## src/rtl/fetch_pkg.sv

```systemverilog
// Shared types for the instruction fetch controller.
//   state_e     : controller state encoding
//   pc_sel_e    : next-pc source select driven into fetch_pc_gen
//   status_t    : registered busy/done/err flags
//   state_status: maps a state to the status flags it presents
package fetch_pkg;

  localparam int INST_BYTES = 4;
  localparam int COUNT_W    = 16;

  typedef enum logic [2:0] {
    S_IDLE  = 3'd0,
    S_RUN   = 3'd1,
    S_DRAIN = 3'd2,
    S_DONE  = 3'd3,
    S_ERR   = 3'd4
  } state_e;

  typedef enum logic [1:0] {
    PC_HOLD  = 2'd0,
    PC_INC   = 2'd1,
    PC_REDIR = 2'd2
  } pc_sel_e;

  typedef struct packed {
    logic busy;
    logic done;
    logic err;
  } status_t;

  function automatic status_t state_status(state_e s);
    status_t st;
    st.busy = (s == S_RUN) || (s == S_DRAIN);
    st.done = (s == S_DONE);
    st.err  = (s == S_ERR);
    return st;
  endfunction

endpackage

```

## src/rtl/fetch_pc_gen.sv

```systemverilog
// Next-pc generation for the fetch controller.
//   i_pc          : current pc
//   i_sel         : hold / +4 / redirect
//   i_redirect_pc : branch target
//   o_next_pc     : selected next pc
//   o_target_ok   : redirect target is word aligned and inside the program
//   o_last        : pc+4 reaches ADDR_LIMIT (current fetch is the final one)
module fetch_pc_gen
  import fetch_pkg::*;
#(
  parameter int               WIDTH      = 32,
  parameter logic [WIDTH-1:0] ADDR_LIMIT = WIDTH'(1024)
) (
  input  logic [WIDTH-1:0] i_pc,
  input  pc_sel_e          i_sel,
  input  logic [WIDTH-1:0] i_redirect_pc,
  output logic [WIDTH-1:0] o_next_pc,
  output logic             o_target_ok,
  output logic             o_last
);

  logic [WIDTH-1:0] w_pc_inc;

  assign w_pc_inc    = i_pc + WIDTH'(INST_BYTES);
  assign o_last      = (w_pc_inc == ADDR_LIMIT);
  assign o_target_ok = (i_redirect_pc[1:0] == 2'b00) && (i_redirect_pc < ADDR_LIMIT);

  always_comb begin
    o_next_pc = i_pc;
    case (i_sel)
      PC_INC:   o_next_pc = w_pc_inc;
      PC_REDIR: o_next_pc = i_redirect_pc;
      default:  o_next_pc = i_pc;
    endcase
  end

endmodule

```

## src/rtl/imem_fetch_ctrl.sv

```systemverilog
// Instruction fetch controller: owns the pc, reads the combinational
// instruction memory and offers one instruction at a time to decode over a
// valid/ready handshake. Handles stall, branch redirect, end of program and
// bad redirect targets.
//   clk, rst                 : clock, async active-high reset
//   start                    : begin fetching at RESET_PC (IDLE/DONE/ERR only)
//   imem_addr / imem_data    : memory address (= pc) and read word
//   inst_valid/ready/data/pc : output slot to decode
//   redirect_valid/pc        : taken branch and its target
//   busy / done / err        : RUN-or-DRAIN / DONE / ERR
//   fetch_count              : handshakes since start, saturating
module imem_fetch_ctrl
  import fetch_pkg::*;
#(
  parameter int               WIDTH      = 32,
  parameter logic [WIDTH-1:0] RESET_PC   = '0,
  parameter logic [WIDTH-1:0] ADDR_LIMIT = WIDTH'(1024)
) (
  input  logic               clk,
  input  logic               rst,
  input  logic               start,
  output logic [WIDTH-1:0]   imem_addr,
  input  logic [WIDTH-1:0]   imem_data,
  output logic               inst_valid,
  input  logic               inst_ready,
  output logic [WIDTH-1:0]   inst_data,
  output logic [WIDTH-1:0]   inst_pc,
  input  logic               redirect_valid,
  input  logic [WIDTH-1:0]   redirect_pc,
  output logic               busy,
  output logic               done,
  output logic               err,
  output logic [COUNT_W-1:0] fetch_count
);

  state_e             r_state;
  status_t            r_status;
  logic [WIDTH-1:0]   r_pc;
  logic               r_inst_valid;
  logic [WIDTH-1:0]   r_inst_data;
  logic [WIDTH-1:0]   r_inst_pc;
  logic [COUNT_W-1:0] r_fetch_count;

  logic             w_accept;
  logic             w_slot_free;
  logic             w_active;
  logic             w_target_ok;
  logic             w_last;
  logic [WIDTH-1:0] w_next_pc;
  pc_sel_e          w_pc_sel;

  assign w_accept    = r_inst_valid & inst_ready;
  assign w_slot_free = ~r_inst_valid | inst_ready;
  assign w_active    = (r_state == S_RUN) || (r_state == S_DRAIN);

  // Redirect outranks both fetch and stall; DRAIN never advances the pc.
  always_comb begin
    w_pc_sel = PC_HOLD;
    if (w_active && redirect_valid) begin
      if (w_target_ok) w_pc_sel = PC_REDIR;
    end else if (r_state == S_RUN && w_slot_free) begin
      w_pc_sel = PC_INC;
    end
  end

  fetch_pc_gen #(
    .WIDTH      (WIDTH),
    .ADDR_LIMIT (ADDR_LIMIT)
  ) u_pc_gen (
    .i_pc          (r_pc),
    .i_sel         (w_pc_sel),
    .i_redirect_pc (redirect_pc),
    .o_next_pc     (w_next_pc),
    .o_target_ok   (w_target_ok),
    .o_last        (w_last)
  );

  always_ff @(posedge clk or posedge rst) begin
    if (rst) begin
      r_state       <= S_IDLE;
      r_status      <= '0;
      r_pc          <= RESET_PC;
      r_inst_valid  <= 1'b0;
      r_inst_data   <= '0;
      r_inst_pc     <= '0;
      r_fetch_count <= '0;
    end else begin
      // Handshake counting is state independent; start below overrides it.
      if (w_accept && (r_fetch_count != '1))
        r_fetch_count <= r_fetch_count + COUNT_W'(1);

      case (r_state)
        S_IDLE, S_DONE, S_ERR: begin
          if (start) begin
            r_pc          <= RESET_PC;
            r_inst_valid  <= 1'b0;
            r_fetch_count <= '0;
            if (RESET_PC >= ADDR_LIMIT) begin
              r_state  <= S_DONE;
              r_status <= state_status(S_DONE);
            end else begin
              r_state  <= S_RUN;
              r_status <= state_status(S_RUN);
            end
          end
        end

        S_RUN, S_DRAIN: begin
          if (redirect_valid) begin
            // Flush the held instruction; an accept this same cycle is
            // already counted above.
            r_inst_valid <= 1'b0;
            if (w_target_ok) begin
              r_pc     <= w_next_pc;
              r_state  <= S_RUN;
              r_status <= state_status(S_RUN);
            end else begin
              r_state  <= S_ERR;
              r_status <= state_status(S_ERR);
            end
          end else if (r_state == S_RUN) begin
            if (w_slot_free) begin
              r_inst_data  <= imem_data;
              r_inst_pc    <= r_pc;
              r_inst_valid <= 1'b1;
              r_pc         <= w_next_pc;
              if (w_last) begin
                r_state  <= S_DRAIN;
                r_status <= state_status(S_DRAIN);
              end
            end
          end else if (w_accept) begin
            r_inst_valid <= 1'b0;
            r_state      <= S_DONE;
            r_status     <= state_status(S_DONE);
          end
        end

        default: begin
          r_state  <= S_IDLE;
          r_status <= state_status(S_IDLE);
        end
      endcase
    end
  end

  assign imem_addr   = r_pc;
  assign inst_valid  = r_inst_valid;
  assign inst_data   = r_inst_data;
  assign inst_pc     = r_inst_pc;
  assign busy        = r_status.busy;
  assign done        = r_status.done;
  assign err         = r_status.err;
  assign fetch_count = r_fetch_count;

endmodule
```

## config.mk

```make
export PLATFORM = ihp-sg13g2
export DESIGN_NAME = imem_fetch_ctrl
export DESIGN_NICKNAME = d
export VERILOG_FILES = /design/src/rtl/fetch_pkg.sv /design/src/rtl/fetch_pc_gen.sv /design/src/rtl/imem_fetch_ctrl.sv
export SDC_FILE = /design/constraint.sdc
export NUM_CORES = 1
export LEC_CHECK = 0
export ABC_CLOCK_PERIOD_IN_PS = 7200
export BUFFER_PORTS_ARGS = -buffer_cell sg13g2_buf_2
export CAP_MARGIN = 10
export CELL_PAD_IN_SITES_DETAIL_PLACEMENT = 0
export CELL_PAD_IN_SITES_GLOBAL_PLACEMENT = 1
export CORE_ASPECT_RATIO = 0.6
export CORE_MARGIN = 24
export CORE_UTILIZATION = 43
export CTS_CLUSTER_DIAMETER = 150
export DETAILED_ROUTE_END_ITERATION = 12
export PLACE_DENSITY = 0.88
export SKIP_LAST_GASP = 1
export SLEW_MARGIN = 15
export SYNTH_ARGS = -nofsm -noshare
export SYNTH_HDL_FRONTEND = slang
export SYNTH_SLANG_ARGS = --single-unit
```

## constraint.sdc

```tcl
create_clock -name clk -period 7.2 [get_ports clk]
set_input_delay 0.72 -clock clk [delete_from_list [all_inputs] [get_ports clk]]
set_output_delay 0.72 -clock clk [all_outputs]
set_load 0.005 [all_outputs]
```

# Word-level counts from Yosys, hierarchy flattened
# Index checks and enable logic that the tools add are counted.
[op_classes]
n_eq_ne = 15
n_reduce_logical = 14
n_bitwise = 4
mux = 35
add_sub_neg = 2
order_cmp = 1
[op_table]
columns = ["op", "count"]
rows = [
  ["32-bit 2-to-1 mux", 5],
  ["32-bit case mux with 2 select lines", 2],
  ["16-bit 2-to-1 mux", 3],
  ["3-bit 2-to-1 mux", 14],
  ["32-bit by 3-bit adder with 32-bit output (second input constant)", 1],
  ["32-bit by 11-bit == test with 1-bit output (second input constant)", 1],
  ["32-bit by 11-bit < comparator with 1-bit output (second input constant)", 1],
  ["16-bit by 1-bit adder with 16-bit output (second input constant)", 1],
  ["16-bit inequality test (second input constant)", 1],
  ["3-bit case mux with 2 select lines", 2],
  ["4-bit AND reduction", 3],
  ["4-bit inequality test (second input constant)", 2],
  ["3-bit by 2-bit == test with 1-bit output (second input constant)", 2],
  ["1-bit 2-to-1 mux", 6],
  ["3-bit inequality test (second input constant)", 2],
  ["5-bit AND reduction", 1],
  ["1-bit logical AND", 4],
  ["2-bit 2-to-1 mux", 2],
  ["4-bit by 3-bit inequality test with 1-bit output (second input constant)", 1],
  ["3-bit by 1-bit == test with 1-bit output (second input constant)", 1],
  ["3-bit == test (second input constant)", 1],
  ["3-bit logical NOT", 1],
  ["3-bit by 2-bit inequality test with 1-bit output (second input constant)", 1],
  ["3-bit OR reduction", 1],
  ["other kinds (11)", 12],
]
[totals]
ff_bits = 119
word_cells = 80

# Depth between registers and ports, before layout
# Gate-level depths: netlist of run 1.
[logic_depth]
depth_word = 11
ltp_mapped = 10
mapped_depth_nobuf = 6

# Modules after synthesis
# From an unflattened synthesis of run 1, not the netlist that was laid out.
[unflattened]
cells_unflattened = 666
hier_area_um2 = 12308.5
[by_module_without_submodules]
columns = ["mod", "seq_area_each_um2", "cells_each", "area_per_inst_um2", "n_inst"]
rows = [
  ["imem_fetch_ctrl", 5780.7, 400, 9422.1, 1],
  ["fetch_pc_gen", 0.0, 266, 2886.4, 1],
]

# Worst setup path after synthesis of run 1
# Ideal clock, no wire load.
[synth_path]
kind = "input to register"
startpoint = "input port redirect_pc[27]"
endpoint = "register r_pc[5], in the netlist imem_addr[5]"
setup_ps = 121
setup_slack_ps = 5359
n_path_buf = 2
stages = 8
required_ps = 7079
arrival_time_ps = 1720
path_cell_list = "nor4_1 and4_1 a221oi_1 or3_1 buf_2 buf_4 a221oi_1 inv_1"
[synth_between]
elab_chain_cells = 10
[synth_lines]
columns = ["element", "line", "rtl"]
rows = [
  ["from (decl)", "imem_fetch_ctrl.sv:29", "input logic [WIDTH-1:0] redirect_pc,"],
  ["32-bit by 11-bit < comparator with 1-bit output *", "fetch_pc_gen.sv:26", "assign o_target_ok = (i_redirect_pc[1:0] == 2'b00) && (i_redirect_pc < ADDR_LIMIT);"],
  ["1-bit logical AND *", "fetch_pc_gen.sv:26", ""],
  ["2-bit 2-to-1 mux", "imem_fetch_ctrl.sv:60", "if (w_target_ok) w_pc_sel = PC_REDIR;"],
  ["2-bit 2-to-1 mux", "imem_fetch_ctrl.sv:59", "if (w_active && redirect_valid) begin"],
  ["2-bit == test / 2-bit by 1-bit == test with 1-bit output (equally long branches)", "fetch_pc_gen.sv:30", "case (i_sel)"],
  ["32-bit case mux with 2 select lines", "fetch_pc_gen.sv:30", ""],
  ["32-bit 2-to-1 mux", "imem_fetch_ctrl.sv:122", "if (w_slot_free) begin"],
  ["32-bit 2-to-1 mux", "imem_fetch_ctrl.sv:121", "end else if (r_state == S_RUN) begin"],
  ["32-bit 2-to-1 mux", "imem_fetch_ctrl.sv:109", "if (redirect_valid) begin"],
  ["32-bit case mux with 2 select lines", "imem_fetch_ctrl.sv:92", "case (r_state)"],
  ["to (signal assigned)", "imem_fetch_ctrl.sv:114", "r_pc <= w_next_pc;"],
  ["to (signal assigned)", "imem_fetch_ctrl.sv:126", "r_pc <= w_next_pc;"],
  ["to (decl)", "imem_fetch_ctrl.sv:38", "logic [WIDTH-1:0] r_pc;"],
]
# Every way passes the cells marked *; elsewhere a longest branch is shown, timed or not. The select of a mux whose other input is x is not followed.
# A chain may end at the register's enable or synchronous reset.

# Worst setup path after layout of run 1
[layout_path]
startpoint = "input port redirect_valid"
endpoint = "register r_inst_data[29], in the netlist inst_data[29]"
[layout_between]
elab_chain_cells = 2
[layout_lines]
columns = ["element", "line", "rtl"]
rows = [
  ["from (decl)", "imem_fetch_ctrl.sv:28", "input logic redirect_valid,"],
  ["1-bit NOT (no source line)", "-", ""],
  ["4-bit AND reduction (no source line)", "-", ""],
  ["to (signal assigned)", "imem_fetch_ctrl.sv:123", "r_inst_data <= imem_data;"],
  ["to (decl)", "imem_fetch_ctrl.sv:40", "logic [WIDTH-1:0] r_inst_data;"],
]
# No other way between the ends.

==> results.json, run 1 <==
{
  "synthMuxAreaShare_pct": 10.21,
  "port-buffer-count": 180,
  "synth_comb_area_leader": "simple AND/OR/NAND/NOR gates",
  "path_max_fanout": 8,
  "ant_nets": 0,
  "dp_hpwl_um": 19800,
  "syn-instance-count": 558,
  "drive_gt1_share_pct": 29.53,
  "core_area_sq_mm": 0.02345,
  "rr_worst_depth": 7,
  "ioPinCount": 185,
  "cts_buffers": 49,
  "peakVddDrop_mv": 2.957,
  "fin_setup_tns_ns": 0,
  "wl_metal4_um": 442,
  "maxCapViolations": 0,
  "drv_slew": 0,
  "grt_pass1_wl_um": 38460,
  "cp_data_arrival_time_ns": 2.28,
  "yosysTopAreaCell": "dfrbpq_1",
  "wl_metal2_um": 12780,
  "cts_max_path_buffers": 3,
  "ys_warn_count": 1,
  "setup_viol": 0,
  "finalHoldViolCount": 0,
  "clk_latency_ns": 0.37,
  "avgSynthCellArea_sq_um": 18.53,
  "ys_ff_latch": 114,
  "fp.dieH_um": 168.1,
  "grt_antenna_before_repair": 0,
  "syn_area_sq_mm": 0.01034,
  "grtUsageTotal_pct": 7.985,
  "area_growth_pct": 29.37,
  "max_slew_margin_pct": 82.39,
  "finish.utilization_pct": 57.04,
  "htreeDepth": 5,
  "start_util_pct": 44.09,
  "finalClockSkew_ns": 0.01371,
  "drt_pass1_iterations": 4,
  "rsz0062_at_grt": "no",
  "status": "finished, violations left",
  "rows": 31,
  "clkSinkCount": 114,
  "cp-end-kind": "flip-flop",
  "worstMarginPinSlew_ns": 0.4416,
  "hp-class": "reg2reg",
  "grt_pass1_vias": 5319,
  "p_per_area_mw_per_mm2": 180.2,
  "tap_cells": 0,
  "dieWidth_um": 248.2,
  "cts_tree": "done",
  "start_kind": "input pin",
  "r2r_slack_ns": 5.40,
  "cp.required_ns": 7.45,
  "layout.nets": 863,
  "drt_wl_total_um": 25430,
  "hold_buffers": 0,
  "final_area_sq_mm": 0.01338,
  "yosysSeqAreaShare_pct": 54.01,
  "gp_congestion": 0.5984,
  "drcViolationCount": 0,
  "synth-simple-area-share_pct": 17.79,
  "violations": "fanout limit",
  "postPlaceCellArea_sq_mm": 0.01180,
  "clk_pin_slew_ns": 0.02,
  "fin_crit_ns": 2.037,
  "overflow": 0,
  "grt_max_degree": 17,
  "synth_cell_type_count": 35,
  "finalCritPeriodShare_pct": 28.29,
  "r2r-start": "r_state[1]$_DFFE_PP0P_",
  "fp.dieArea_sq_mm": 0.04173,
  "timing.rr.end": "inst_data[29]$_DFFE_PP0P_",
  "drt-vias-per-instance": 6.175,
  "dr_wl_metal3_um": 12200,
  "drtIter0Drc": 293,
  "power.leakage_nw": 727.9,
  "fmax_ghz": 0.4909,
  "diodes": 0,
  "synth_compound_area_share_pct": 9.754,
  "synth_top_area_share_pct": 54.01,
  "cts_resized": 0,
  "routed.top_layer": "Metal5",
  "cts_setup_buffers": 0,
  "synth_flop_cell": "dfrbpq_1",
  "wl_per_cell_um": 31.55,
  "finalPower_mw": 2.411,
  "synth_xor_area_share_pct": 1.825,
  "via_count": 4977,
  "setup.worst_path.end": "inst_data[29]$_DFFE_PP0P_",
  "startpoint": "redirect_valid",
  "min_path_cells": 2,
  "critPathKind": "in2reg",
  "synth_area_leaders": "dfrbpq_1 54%, mux2_1 9.8%, o21ai_1 4.8%",
  "root_buffer": "buf_8",
  "drv_fanout": 1
}
-- worst min-delay path by stage --
stage / startpoint / end / slack, ns
detailed placement: inst_pc[5]$_DFFE_PP0P_ / inst_pc[5]$_DFFE_PP0P_ / 0.28
floorplan: inst_pc[11]$_DFFE_PP0P_ / inst_pc[11]$_DFFE_PP0P_ / 0.27
CTS: inst_pc[5]$_DFFE_PP0P_ / inst_pc[5]$_DFFE_PP0P_ / 0.29
global placement: inst_pc[6]$_DFFE_PP0P_ / inst_pc[6]$_DFFE_PP0P_ / 0.28
finish: inst_pc[5]$_DFFE_PP0P_ / inst_pc[5]$_DFFE_PP0P_ / 0.28
global route: inst_pc[28]$_DFFE_PP0P_ / inst_pc[28]$_DFFE_PP0P_ / 0.30
-- worst max-delay path: stages --
cell	delay (ns)
buf_2	0.10
or2_1	0.17
nor3_2	0.22
buf_1	0.21
buf_1	0.18
buf_1	0.21
buf_1	0.25
mux2_1	0.22
-- final cells by class --
cell class | count | area [sq um]
Timing Repair Buffer | 228 | 1981
Tie cell | 4 | 29.03
Fill cell | 1237 | 10080
Inverter | 20 | 108.9
Clock inverter | 14 | 76.20
Sequential cell | 114 | 5585
Clock buffer | 49 | 1504
Multi-Input combinational cell | 377 | 4093
-- placed cells by master (no fill, tap or decap), types with 5 or more instances in the layout --
master	n
buf_2	180
dfrbpq_1	114
mux2_1	56
o21ai_1	55
buf_1	48
nand2_1	44
nor2_1	43
inv_1	34
a21oi_1	34
buf_8	33
nand3_1	23
buf_16	16
nor3_1	14
nor4_1	14
nand4_1	14
or2_1	9
and2_1	8
xor2_1	8
and3_1	6
a22oi_1	6
nand2b_1	5
nor2b_1	5
and4_1	5
xnor2_1	5
a21o_1	5
-- through the flow --
stage / worst slack, ns / instances / hold slack [ns]
6_report: 5.163 / 806 / 0.2844
5_1_grt: 5.053 / 806 / 0.3027
4_1_cts: 5.168 / 806 / 0.2850
3_5_place_dp: 4.777 / 743 / 0.2782
3_3_place_gp: 4.844 / 743 / 0.2753
2_1_floorplan: 4.317 / 561 / 0.2702
-- cells in the mapped netlist (6+ instances only) --
cell	number
dfrbpq_1	114
mux2_1	56
o21ai_1	55
nand2_1	44
nor2_1	43
a21oi_1	34
nand3_1	23
inv_1	20
buf_1	18
buf_2	14
nand4_1	14
nor3_1	14
nor4_1	14
or2_1	9
and2_1	8
xor2_1	8
buf_4	7
a22oi_1	6
and3_1	6
buf_8	6
-- registers in the layout, indices dropped and copies added, names as in the netlist --
name and cells:
inst_data 32, r_state 2, fetch_count 16, inst_valid 1, busy 1, err 1, inst_pc 30, done 1
imem_addr 30
-- report_power, final --
group,total (mW),switching (mW),internal (mW)
clock,0.929,0.266,0.663
combinational,0.403,0.202,0.201
sequential,1.08,0.0528,1.03
-- per-layer routing --
layer | vias up | GRT usage [%]
Metal5 | - | 0
Metal4 | 2 | 0.08342
Metal1 | 2525 | -
Metal3 | 98 | 13.86
Metal2 | 2352 | 18.46
-- logic make-up after synthesis --
group / Yosys count
other cells: 1
xor+xnor: 13
compound gates: 105
buf+inv: 66
mux: 58
simple gates: 201
flops: 114
Note: power is estimated with default switching activity, not from simulation.
==> run 2, diff against run 1 <==
--- a/config.mk
+++ b/config.mk
@@ -5,17 +5,17 @@
 export SDC_FILE = /design/constraint.sdc
 export NUM_CORES = 1
 export LEC_CHECK = 0
-export ABC_CLOCK_PERIOD_IN_PS = 7200
+export ABC_CLOCK_PERIOD_IN_PS = 1800
 export BUFFER_PORTS_ARGS = -buffer_cell sg13g2_buf_2
 export CAP_MARGIN = 10
 export CELL_PAD_IN_SITES_DETAIL_PLACEMENT = 0
 export CELL_PAD_IN_SITES_GLOBAL_PLACEMENT = 1
 export CORE_ASPECT_RATIO = 0.6
 export CORE_MARGIN = 24
-export CORE_UTILIZATION = 43
+export CORE_UTILIZATION = 38
 export CTS_CLUSTER_DIAMETER = 150
 export DETAILED_ROUTE_END_ITERATION = 12
-export PLACE_DENSITY = 0.88
+export PLACE_DENSITY = 0.83
 export SKIP_LAST_GASP = 1
 export SLEW_MARGIN = 15
 export SYNTH_ARGS = -nofsm -noshare
==> constraint.sdc (replaced) <==
create_clock -name clk -period 1.8 [get_ports clk]
set_input_delay 0.18 -clock clk [delete_from_list [all_inputs] [get_ports clk]]
set_output_delay 0.18 -clock clk [all_outputs]
set_load 0.005 [all_outputs]
==> results.json, run 2 (synthesized netlist as in run 1, its figures left out) <==
{
  "fin_setup_tns_ns": 0,
  "finish.utilization_pct": 53.47,
  "power.switching_mw": 2.123,
  "cp.required_ns": 2.05,
  "diodes": 0,
  "root_buffer": "buf_8",
  "r2r-start": "imem_addr[5]$_DFFE_PP0P_",
  "p_sw_share_pct": 21.68,
  "gp_congestion": 0.5919,
  "dp_hpwl_um": 20630,
  "final_common_cell": "buf_2",
  "wl_per_cell_um": 31.23,
  "start_util_pct": 38.98,
  "drv_fanout": 1,
  "maxCapViolations": 0,
  "finalHoldViolCount": 0,
  "place_ws_ns": 0.09249,
  "drcViolationCount": 0,
  "power_frac_comb_pct": 18.1,
  "fp.dieArea_sq_mm": 0.04587,
  "finalPower_mw": 9.790,
  "cts_tree": "done",
  "ant_nets": 0,
  "tap_cells": 0,
  "overflow": 0,
  "grt_pass1_vias": 5337,
  "start_kind": "flip-flop",
  "fin_hold_ws_ns": 0.04188,
  "largest_reg_flops": 32,
  "status": "finished, violations left",
  "grtUsageTotal_pct": 7.628,
  "drt_wl_total_um": 26920,
  "clk_latency_ns": 0.38,
  "clk_pin_slew_ns": 0.03,
  "p_int_mw": 7.666,
  "hp-class": "in2reg",
  "finalClockSkew_ns": 0.02948,
  "drtIter0Drc": 222,
  "clkPwrFrac_pct": 37.9,
  "drt-vias-per-instance": 6.006,
  "clkSinkCount": 114,
  "finalCritPeriodShare_pct": 89.70,
  "fp.dieH_um": 175.8,
  "drv_slew": 0,
  "pwr-share-seq_pct": 44.0,
  "r2r_slack_ns": 0.19,
  "startpoint": "imem_addr[5]$_DFFE_PP0P_",
  "cts_max_path_buffers": 3,
  "setup_viol": 0,
  "via_count": 5177,
  "max_slew_margin_pct": 86.52,
  "dieWidth_um": 261.0,
  "grt_max_degree": 17,
  "rows": 33,
  "power.leakage_nw": 894.6,
  "ioPinCount": 185,
  "rr_worst_depth": 6,
  "worstMarginPinSlew_ns": 0.3381,
  "core_area_sq_mm": 0.02652,
  "area_growth_pct": 37.16,
  "cts_buffers": 49,
  "cp_data_arrival_time_ns": 1.87,
  "drt_pass1_iterations": 4,
  "min_to": "imem_addr[2]$_DFFE_PP0P_",
  "grt_pass1_wl_um": 39960,
  "hp-start": "redirect_pc[2]",
  "htreeDepth": 5,
  "min_path_cells": 3,
  "grt_antenna_before_repair": 0,
  "p_per_area_mw_per_mm2": 690.2,
  "fin_crit_ns": 1.615,
  "timing.rr.end": "done$_DFFE_PP0P_",
  "layout.nets": 919,
  "fmax_ghz": 0.6193,
  "violations": "fanout limit",
  "critPathKind": "reg2reg",
  "port-buffer-count": 180,
  "rsz0062_at_grt": "no",
  "layout_common_cells": "182 x buf_2, 114 x dfrbpq_1, 62 x buf_1, 56 x mux2_1, 55 x o21ai_1",
  "cp-end-kind": "flip-flop",
  "setup_ws_ns": 0.1854,
  "drive_gt1_share_pct": 28.54,
  "path_max_fanout": 6,
  "peakVddDrop_mv": 8.791
}
[run 2: cell count changes in the layout (fill, tap and decap cells not counted)]
| cell | before | now |
|---|---|---|
| or3_1 | 3 | 2 |
| inv_1 | 34 | 33 |
| dlygate4sd3_1 | 0 | 36 |
| buf_2 | 180 | 182 |
| or3_2 | 0 | 1 |
| buf_1 | 48 | 62 |
| buf_8 | 33 | 37 |
| inv_2 | 0 | 1 |
[run 2: worst max-delay path by stage]
stage | end | depth (start not counted)
after CTS | imem_addr[30]$_DFFE_PP0P_ | 7
after global routing | imem_addr[30]$_DFFE_PP0P_ | 7
after detailed placement | imem_addr[30]$_DFFE_PP0P_ | 8
final | done$_DFFE_PP0P_ | 6
after global placement | imem_addr[30]$_DFFE_PP0P_ | 8
after floorplan | r_state[0]$_DFFE_PP0P_ | 8
[run 2: area by class of cell]
cell class | instances | area (sq um)
Multi-Input combinational cell | 377 | 4095
Tie cell | 4 | 29.03
Clock buffer | 49 | 1504
Sequential cell | 114 | 5585
Inverter | 20 | 110.7
Timing Repair Buffer | 284 | 2783
Fill cell | 1398 | 12340
Clock inverter | 14 | 76.20
[run 2: metal layers]
| layer | up-vias | track usage [%] | wire length (um) |
|---|---|---|---|
| Metal4 | 0 | 0 | 449 |
| Metal1 | 2646 | - | - |
| Metal5 | - | 0 | 0 |
| Metal2 | 2446 | 18.31 | 13990 |
| Metal3 | 85 | 12.79 | 12480 |
[run 2: worst max-delay path: stages, from the launching register on]
cell and delay (ns):
dfrbpq_1 0.25, nand4_1 0.32, nor2_1 0.18, nand4_1 0.29
a21oi_1 0.21, a21oi_2 0.09, or3_1 0.15
[run 2: power by group through the flow]
stage	Sequential (mW)	Clock (mW)	Combinational, mW
floorplan	4.29	0	0.984
global placement	4.30	0	1.69
detailed placement	4.33	0	1.72
CTS	4.31	3.74	1.78
global route	4.35	3.91	1.94
finish	4.31	3.71	1.77
[run 2: repair_timing]
| action | CTS | global route |
|---|---|---|
| hold buffers | 31 | 5 |
| setup buffers | 0 | 3 |
| resized for setup | 0 | 1 |
| setup endpoints to repair | 0 | 11 |
| endpoints found under the hold margin | 31 | 5 |
[run 2: through the flow]
stage | instance area (sq um) | instances
CTS | 14080 | 854
detailed placement | 11990 | 760
global route | 14180 | 862
finish | 14180 | 862
global placement | 11990 | 760
floorplan | 10360 | 561
==> run 3, diff against run 2 <==
--- a/config.mk
+++ b/config.mk
@@ -15,9 +15,11 @@
 export CORE_UTILIZATION = 38
 export CTS_CLUSTER_DIAMETER = 150
 export DETAILED_ROUTE_END_ITERATION = 12
-export PLACE_DENSITY = 0.83
+export PLACE_DENSITY_LB_ADDON = 0.08
+export REMOVE_ABC_BUFFERS = 1
 export SKIP_LAST_GASP = 1
 export SLEW_MARGIN = 15
 export SYNTH_ARGS = -nofsm -noshare
 export SYNTH_HDL_FRONTEND = slang
 export SYNTH_SLANG_ARGS = --single-unit
+export TNS_END_PERCENT = 5
==> results.json, run 3 (synthesized netlist as in run 1, its figures left out) <==
{
  "status": "finished, violations left",
  "violations": "fanout limit",
  "root_buffer": "buf_8",
  "peakVddDrop_mv": 11.55,
  "diodes": 0,
  "max_slew_margin_pct": 85.52,
  "cts_max_path_buffers": 3,
  "overflow": 0,
  "critPathKind": "reg2reg",
  "ioPinCount": 185,
  "drcViolationCount": 0,
  "wl_per_cell_um": 30.58,
  "final_common_cell": "buf_2",
  "finalClockSkew_ns": 0.008754,
  "setup_ws_ns": 0.1399,
  "fmax_ghz": 0.6024,
  "core_area_sq_mm": 0.02652,
  "dieWidth_um": 261.0,
  "fin_crit_ns": 1.660,
  "tap_cells": 0,
  "worstMarginPinSlew_ns": 0.3630,
  "seq_area_sq_mm": 0.005585,
  "grtUsageTotal_pct": 7.536,
  "start_util_pct": 38.98,
  "setup_viol": 0,
  "finalHoldViolCount": 0,
  "power.leakage_nw": 883.7,
  "fp.dieH_um": 175.8,
  "ant_nets": 0,
  "place_ws_ns": 0.1256,
  "start_kind": "flip-flop",
  "dp_hpwl_um": 20200,
  "cts_tree": "done",
  "via_count": 5033,
  "hp-class": "in2reg",
  "cp_data_arrival_time_ns": 1.89,
  "cts_buffers": 49,
  "clk_pin_slew_ns": 0.02,
  "grt_pass1_vias": 5588,
  "r2r-start": "r_state[1]$_DFFE_PP0P_",
  "final_area_sq_mm": 0.01408,
  "path_max_fanout": 8,
  "drt_wl_total_um": 26260,
  "area_growth_pct": 36.13,
  "finalCritPeriodShare_pct": 92.23,
  "postPlaceCellArea_sq_mm": 0.01199,
  "drt-vias-per-instance": 5.859,
  "cp-end-kind": "flip-flop",
  "drv_fanout": 1,
  "clk_latency_ns": 0.36,
  "layout.nets": 916,
  "cp.required_ns": 2.03,
  "fillCellCount": 1475,
  "grt_antenna_before_repair": 0,
  "drt_pass1_iterations": 4,
  "layout_common_cells": "185 x buf_2, 114 x dfrbpq_1, 63 x buf_1, 56 x mux2_1, 55 x o21ai_1",
  "drive_gt1_share_pct": 28.52,
  "gp_congestion": 0.5835,
  "grt_pass1_wl_um": 40320,
  "rows": 33,
  "maxCapViolations": 0,
  "drtIter0Drc": 275,
  "hp-start": "redirect_pc[9]",
  "drv_slew": 0,
  "grt_max_degree": 17,
  "startpoint": "r_state[1]$_DFFE_PP0P_",
  "port-buffer-count": 180,
  "rsz0062_at_grt": "no",
  "htreeDepth": 5,
  "largest_reg_flops": 32,
  "p_per_area_mw_per_mm2": 693.6,
  "cts_setup_buffers": 0,
  "clkSinkCount": 114,
  "fp.dieArea_sq_mm": 0.04587,
  "multiInputGateArea_sq_mm": 0.004093
}
[run 3: changes by cell type in the layout (fill, tap and decap cells not counted), sizes merged]
cell / previous run / this run
dlygate4sd3: 36 / 31
buf: 297 / 299
[run 3: timing repair]
action,CTS,global route
hold endpoints to repair,22,9
gates resized for setup,0,0
hold buffers,22,9
[run 3: path summary, 6_finish.rpt]
kind,endpoint,slack [ns],cells past startpoint
worst max-delay path,imem_addr[23]$_DFFE_PP0P_,0.14,8
worst min-delay path,imem_addr[9]$_DFFE_PP0P_,0.02,3
worst max register to register,imem_addr[23]$_DFFE_PP0P_,0.14,8
worst min register to register,inst_pc[7]$_DFFE_PP0P_,0.28,2
max in group asynchronous,imem_addr[17]$_DFFE_PP0P_,1.08,4
min in group asynchronous,inst_data[9]$_DFFE_PP0P_,0.20,2
[run 3: routing by layer]
layer / global-route usage [%] / wire (um)
Metal4: 0 / 72
Metal3: 12.74 / 12220
Metal2: 17.96 / 13980
Metal5: 0 / 0
[run 3: cell type report]
class                   instances  area share [%]
multi-input cells             377           29.08
repair buffers                281           19.04
inverters                      20          0.7734
clock buffers                  49           10.69
clock inverters                14          0.5414
tie cells                       4          0.2062
flip-flops and latches        114           39.68
[run 3: critical path: stages, from the launching register on]
cell      delay (ns)
dfrbpq_1        0.23
buf_1           0.15
nand2_1         0.08
o21ai_1         0.06
a221oi_1        0.34
or3_1           0.28
buf_1           0.23
o21ai_1         0.12
o21ai_1         0.05
[run 3: through the flow]
step	cells	util (%)	power [mW]	hold slack [ns]	setup TNS [ns]
2_1_floorplan	515	-	5.281	0.2702	-119.84
3_5_place_dp	765	45.20	6.045	0.2782	0
4_1_cts	850	52.51	9.813	0.0003108	0
3_3_place_gp	765	45.20	6.026	0.2748	0
6_report	859	53.07	9.764	0.02437	0
5_1_grt	859	53.07	10.19	0.001353	0
[run 3: report_power, final]
group,switching [mW],internal [mW]
logic,0.879,0.887
registers,0.193,4.10
clock network,1.05,2.65
total,2.12,7.64
